$ cat src/rtl/fft_post_pkg.sv
// Shared types and constants for the FFT post-processing stage.
// PEAK_SKIP_DC_EN: when defined, bin 0 is excluded from the peak search.
package fft_post_pkg;

  typedef enum logic {
    StIdle  = 1'b0,
    StAccum = 1'b1
  } frm_state_e;

`ifdef PEAK_SKIP_DC_EN
  localparam int unsigned FirstBin = 1;
`else
  localparam int unsigned FirstBin = 0;
`endif

  // re^2 + im^2 of two signed w-bit values always fits in 2*w unsigned bits.
  function automatic int unsigned pwr_width(input int unsigned w);
    return 2 * w;
  endfunction

endpackage

$ cat src/rtl/fft_cmag2.sv
// Three-stage magnitude-squared pipeline; en/cnt travel alongside the data.
module fft_cmag2 import fft_post_pkg::*; #(
  parameter int unsigned width = 16,
  parameter int unsigned NALL  = 9,
  localparam int unsigned PW   = pwr_width(width)
) (
  input  logic                    clk,
  input  logic                    areset,
  input  logic                    en,
  input  logic [NALL-1:0]         cnt,
  input  logic signed [width-1:0] re,
  input  logic signed [width-1:0] im,
  output logic                    pwr_en,
  output logic [NALL-1:0]         pwr_cnt,
  output logic [PW-1:0]           pwr_val
);

  logic                    en1_q, en2_q;
  logic [NALL-1:0]         cnt1_q, cnt2_q;
  logic signed [width-1:0] re1_q, im1_q;
  logic signed [PW-1:0]    re_w, im_w;
  logic signed [PW-1:0]    re_sq_q, im_sq_q;

  assign re_w = PW'(re1_q);
  assign im_w = PW'(im1_q);

  always_ff @(posedge clk or posedge areset) begin
    if (areset) begin
      en1_q   <= 1'b0;
      cnt1_q  <= '0;
      re1_q   <= '0;
      im1_q   <= '0;
      en2_q   <= 1'b0;
      cnt2_q  <= '0;
      re_sq_q <= '0;
      im_sq_q <= '0;
      pwr_en  <= 1'b0;
      pwr_cnt <= '0;
      pwr_val <= '0;
    end else begin
      en1_q   <= en;
      cnt1_q  <= cnt;
      re1_q   <= re;
      im1_q   <= im;
      en2_q   <= en1_q;
      cnt2_q  <= cnt1_q;
      re_sq_q <= re_w * re_w;
      im_sq_q <= im_w * im_w;
      pwr_en  <= en2_q;
      pwr_cnt <= cnt2_q;
      // Both squares are non-negative; their sum peaks at 2^(PW-1).
      pwr_val <= $unsigned(re_sq_q) + $unsigned(im_sq_q);
    end
  end

endmodule

$ cat src/rtl/fft_peak_search.sv
// Power stream plus per-frame peak bin search over the FFT output.
// PEAK_SKIP_DC_EN (see fft_post_pkg): exclude bin 0 from the peak search.
module fft_peak_search import fft_post_pkg::*; #(
  parameter int unsigned width     = 16,
  parameter int unsigned NALL      = 9,
  parameter int unsigned HALF_SPEC = 1,
  localparam int unsigned PW       = pwr_width(width)
) (
  input  logic             clk,
  input  logic             areset,
  input  logic             fft_en,
  input  logic [NALL-1:0]  fft_cnt,
  input  logic [width-1:0] fft_re,
  input  logic [width-1:0] fft_im,
  output logic             pwr_en,
  output logic [NALL-1:0]  pwr_cnt,
  output logic [PW-1:0]    pwr_val,
  output logic             pk_valid,
  output logic [NALL-1:0]  pk_bin,
  output logic [PW-1:0]    pk_pwr,
  output logic             frm_err
);

  localparam logic [NALL-1:0] LastBin = '1;
  localparam logic [NALL-1:0] SeedBin = NALL'(FirstBin);

  fft_cmag2 #(
    .width (width),
    .NALL  (NALL)
  ) u_cmag2 (
    .clk     (clk),
    .areset  (areset),
    .en      (fft_en),
    .cnt     (fft_cnt),
    .re      (fft_re),
    .im      (fft_im),
    .pwr_en  (pwr_en),
    .pwr_cnt (pwr_cnt),
    .pwr_val (pwr_val)
  );

  frm_state_e      state_q, state_d;
  logic [NALL-1:0] exp_q, exp_d;
  logic [NALL-1:0] best_bin_q, best_bin_d;
  logic [PW-1:0]   best_pwr_q, best_pwr_d;
  logic [NALL-1:0] pk_bin_d;
  logic [PW-1:0]   pk_pwr_d;
  logic            pk_valid_d, frm_err_d;
  logic            start, accept, elig, take;
  logic [NALL-1:0] base_bin, cand_bin;
  logic [PW-1:0]   base_pwr, cand_pwr;

  always_comb begin
    state_d    = state_q;
    exp_d      = exp_q;
    best_bin_d = best_bin_q;
    best_pwr_d = best_pwr_q;
    pk_bin_d   = pk_bin;
    pk_pwr_d   = pk_pwr;
    pk_valid_d = 1'b0;
    frm_err_d  = 1'b0;
    start      = 1'b0;
    accept     = 1'b0;

    if (pwr_en) begin
      unique case (state_q)
        StIdle: start = (pwr_cnt == '0);
        StAccum: begin
          if (pwr_cnt == exp_q) begin
            accept = 1'b1;
          end else begin
            // Sequence broken: drop the frame; a bin 0 immediately restarts.
            frm_err_d = 1'b1;
            start     = (pwr_cnt == '0);
            state_d   = StIdle;
          end
        end
        default: ;
      endcase
    end

    elig     = ((HALF_SPEC == 0) || !pwr_cnt[NALL-1]) && ((FirstBin == 0) || (pwr_cnt != '0));
    base_bin = start ? SeedBin : best_bin_q;
    base_pwr = start ? '0 : best_pwr_q;
    take     = elig && (pwr_val > base_pwr);
    cand_bin = take ? pwr_cnt : base_bin;
    cand_pwr = take ? pwr_val : base_pwr;

    if (start || accept) begin
      best_bin_d = cand_bin;
      best_pwr_d = cand_pwr;
      exp_d      = pwr_cnt + NALL'(1);
      state_d    = StAccum;
      if (accept && (pwr_cnt == LastBin)) begin
        pk_valid_d = 1'b1;
        pk_bin_d   = cand_bin;
        pk_pwr_d   = cand_pwr;
        state_d    = StIdle;
      end
    end
  end

  always_ff @(posedge clk or posedge areset) begin
    if (areset) begin
      state_q    <= StIdle;
      exp_q      <= '0;
      best_bin_q <= '0;
      best_pwr_q <= '0;
      pk_valid   <= 1'b0;
      pk_bin     <= '0;
      pk_pwr     <= '0;
      frm_err    <= 1'b0;
    end else begin
      state_q    <= state_d;
      exp_q      <= exp_d;
      best_bin_q <= best_bin_d;
      best_pwr_q <= best_pwr_d;
      pk_valid   <= pk_valid_d;
      pk_bin     <= pk_bin_d;
      pk_pwr     <= pk_pwr_d;
      frm_err    <= frm_err_d;
    end
  end

endmodule

$ cat config.mk
export PLATFORM = asap7
export DESIGN_NAME = fft_peak_search
export DESIGN_NICKNAME = d
export VERILOG_FILES = /design/src/rtl/fft_post_pkg.sv /design/src/rtl/fft_cmag2.sv /design/src/rtl/fft_peak_search.sv
export SDC_FILE = /design/constraint.sdc
export NUM_CORES = 2
export LEC_CHECK = 0
export ABC_AREA = 1
export BUFFER_PORTS_ARGS = -buffer_cell BUFx2_ASAP7_75t_R
export CAP_MARGIN = 10
export CORE_MARGIN = 1.2
export CORE_UTILIZATION = 65
export CORNER = TC
export CTS_CLUSTER_SIZE = 12
export DETAILED_ROUTE_END_ITERATION = 8
export GPL_TIMING_DRIVEN = 0
export PLACE_DENSITY_LB_ADDON = 0.15
export SYNTH_ARGS = -nofsm -noshare
export SYNTH_HDL_FRONTEND = slang
export SYNTH_SLANG_ARGS = --single-unit
export TNS_END_PERCENT = 50
$ cat constraint.sdc
# times in ps, capacitances in fF
create_clock -name clk -period 2520 [get_ports clk]
set_input_delay 252 -clock clk [delete_from_list [all_inputs] [get_ports clk]]
set_output_delay 252 -clock clk [all_outputs]
set_load 2 [all_outputs]
==> key figures <==
Status
  – Run status: complete, no violations

Routing
  – DRC viols: 0
  – Drt pass-1 iters: 4
  – Post-route ant nets: 0
  – Via density: a little under 7
  – DRT M2 WL: about 2.8 mm
  – M3 WL: around 4.5 mm
  – DR WL/cell: between 2 and 2.5 um
  – 1st-iter DRT viols: 676
  – M4 WL: between 1 and 1.5 mm
  – Final wirelength: between 8 and 9 mm
  – Vias: between 20k and 30k

Worst setup path
  – Cell mode on critical path: FAx1
  – Critical setup path kind: register to register
  – Critical Path Fanout Max: 10
  – Critical Path End Type: register
  – Slowest stage delay, CP: 82 ps
  – Reg-to-reg setup timing slack: between 1500 and 2000 ps
  – Slowest cell on crit path: FAx1
  – CP Capture Point: u_cmag2.re_sq_q[27]
  – Worst path depth: 24
  – R2R depth: 24
  – RR Startpoint: u_cmag2.re1_q[15]
  – Arrival time at the worst endpoint: about 1000 ps
  – Critical Path Source Type: register
  – FF-to-FF End: u_cmag2.re_sq_q[27]
  – Critical path startpoint: u_cmag2.re1_q[15]
  – Crit-path leading delay family: adder cells
  – Bufs and invs on worst path: 8
  – WP data required: approximately 2600 ps
  – Cell chain of the critical path: BUFx2, BUFx2, BUFx2, NOR2x1, FAx1, FAx1, FAx1, INVx1, FAx1, INVx1, FAx1, INVx1, FAx1, XOR2x2, AND2x2, AND2x2, AO221x1, AOI21x1, INVx1, AOI21x1, INVx1, AO21x1, AO21x1, XOR2x2

Yosys
  – Ranking of synthesized cells by area: DFFASRHQNx1 22%, FAx1 15%, XOR2x2 14%
  – Seq/Total Area, Yosys: a little over a fifth
  – Synthesized area: about 440 um^2
  – Main flop type after synthesis: DFFASRHQNx1
  – Netlist cell types: 43
  – Syn avg cell area: around 0.13 um^2
  – Largest area contributor in the netlist: DFFASRHQNx1
  – Top-count cell post-synth: INVx1
  – Synth warn: 1
  – Seq cells post-synth: between 200 and 300
  – Synth top cells by count: 765 x INVx1, 416 x NOR2x1, 389 x XOR2x2, 327 x FAx1, 250 x DFFASRHQNx1
  – Share of the synthesized area in the top cell type: ~22%
  – Mapped Cells: 3448
  – Post-synth ARST share: 100.0%

Die
  – Core area: 663.5 um^2
  – Num ports: approximately 130
  – Row Count: between 90 and 100
  – Chip width: 28.31 um
  – Die height: around 28 um
  – Area of the die: 801.5 um^2
  – Starting Density: about two thirds

Cells and area
  – # nets final: ~4.2k
  – Layout cell share with drive strength beyond 1: between 20% and 30%
  – Area grow syn2layout: 8.527%
  – Reg area: 94.77 um^2
  – Footprint of the multi-input gates: around 300 um^2
  – Fillers: 3745
  – Diodes inserted: 0

Timing
  – Total negative slack: 0 ps
  – RSZ-0062 raised after global routing: false
  – Max transition margin: about half
  – Max-slew violation count: 0
  – Endpoints failing hold: 0
  – Tmin final: 963.1 ps
  – Max frequency: between 1 and 1.5 GHz
  – Clock Skews: between 10 and 15 ps
  – Fin crit share: about two fifths
  – Setup Viol. Count Final: 0
  – Worst-margin pin slew: approximately 160 ps

Job
  – Max_cap viols: 0

Clock tree
  – Post-CTS Setup Inserts: 0
  – Reg clk slew, reported paths: 14 ps
  – Post-CTS Hold Fix Bufs: 0
  – H-tree depth: 1
  – CTS tree: built
  – Root buffer cell: BUFx8
  – Resized cells post-CTS: 0
  – Clock buffer depth: 3
  – Clock sinks: 250
  – Worst skew pair latency: a little under 100 ps
  – CTS buffer count: 24

Global route
  – Total grt overflow: 0
  – Vias in the first global route: ~27k
  – Largest net degree at the start of global routing: between 50 and 60
  – First-pass GRT wire length: roughly 14 mm
  – Total track usage: approximately 13%

Place
  – Port bufs: 128
  – GP Congestion: ~0.63
  – HPWL Detailed: 7.140 mm

Min path
  – Hold Path Class: register to register
layout make-up:
class / instances / area share, %
Tap cell: 238 / 1.465
Multi-Input combinational cell: 2297 / 62.47
Timing Repair Buffer: 133 / 2.432
Clock inverter: 1 / 0.08005
Buffer: 131 / 2.543
Tie cell: 251 / 2.318
Clock buffer: 25 / 1.570
Inverter: 768 / 7.112
Sequential cell: 250 / 20.01
cells in the final DEF, fill, tap and decap left out, types with 73 or more instances in the layout:
cell         instances
AO21x1             115
AO32x1              73
TIEHIx1            250
AOI21x1            113
XOR2x2             389
FAx1               327
INVx1              764
NOR2x1             416
DFFASRHQNx1        250
BUFx2              234
NAND2x1            232
AND2x2             167
OAI21x1            154
cell families (layout without fill, tap and decap cells):
kind of cell / after synthesis / after routing / synth area share, %
flip-flops: 250 / 250 / 21.72
AND/OR/NAND/NOR: 950 / 950 / 21.07
XOR/XNOR: 462 / 462 / 16.98
AO/OA/AOI/OAI: 542 / 542 / 13.96
adder cells (fa/ha/maj): 343 / 343 / 15.78
other: 2 / 251 / 0.02005
buffers and inverters: 899 / 1058 / 10.47
per-stage QoR:
stage	setup slack (ps)	hold slack, ps	cells	utilization (%)	area (um^2)
after global placement	1338	46.90	4063	69.86	463.5
final	1557	41.75	4094	71.38	473.6
after CTS	1549	41.70	4094	71.38	473.6
after global routing	1505	42.80	4094	71.38	473.6
after detailed placement	1556	46.91	4068	70.20	465.8
after floorplan	1579	46.63	3697	-	447.3
routing by layer:
metal | part of all wire, % | global-route usage, %
M3 | 53 | 28.45
M4 | 12 | 2.786
M7 | 0 | 0
M5 | 2.3 | 1.750
M2 | 33 | 30.17
M6 | 0.024 | 0
flip-flops by register name, indices dropped and copies added, names as in the netlist, 9 cells and up:
signal           cells
u_cmag2.pwr_cnt      9
u_cmag2.re1_q       16
exp_q                9
best_pwr_q          32
u_cmag2.im_sq_q     31
u_cmag2.im1_q       16
pk_pwr              32
u_cmag2.cnt2_q       9
u_cmag2.re_sq_q     31
u_cmag2.pwr_val     32
best_bin_q           9
u_cmag2.cnt1_q       9
pk_bin               9
worst min path at each step:
stage / startpoint / end / slack, ps / cells after the start
2_1_floorplan: u_cmag2.cnt1_q[0] / u_cmag2.cnt2_q[0] / 47 / 1
3_3_place_gp: u_cmag2.cnt2_q[7] / u_cmag2.pwr_cnt[7] / 47 / 1
3_5_place_dp: u_cmag2.cnt2_q[3] / u_cmag2.pwr_cnt[3] / 47 / 1
4_1_cts: u_cmag2.cnt2_q[2] / u_cmag2.pwr_cnt[2] / 42 / 1
5_1_grt: u_cmag2.cnt2_q[0] / u_cmag2.pwr_cnt[0] / 43 / 1
6_report: u_cmag2.cnt2_q[2] / u_cmag2.pwr_cnt[2] / 42 / 1
Power is not shown: default switching activity piles up to over one toggle a cycle in this logic, so the estimate is an artifact.
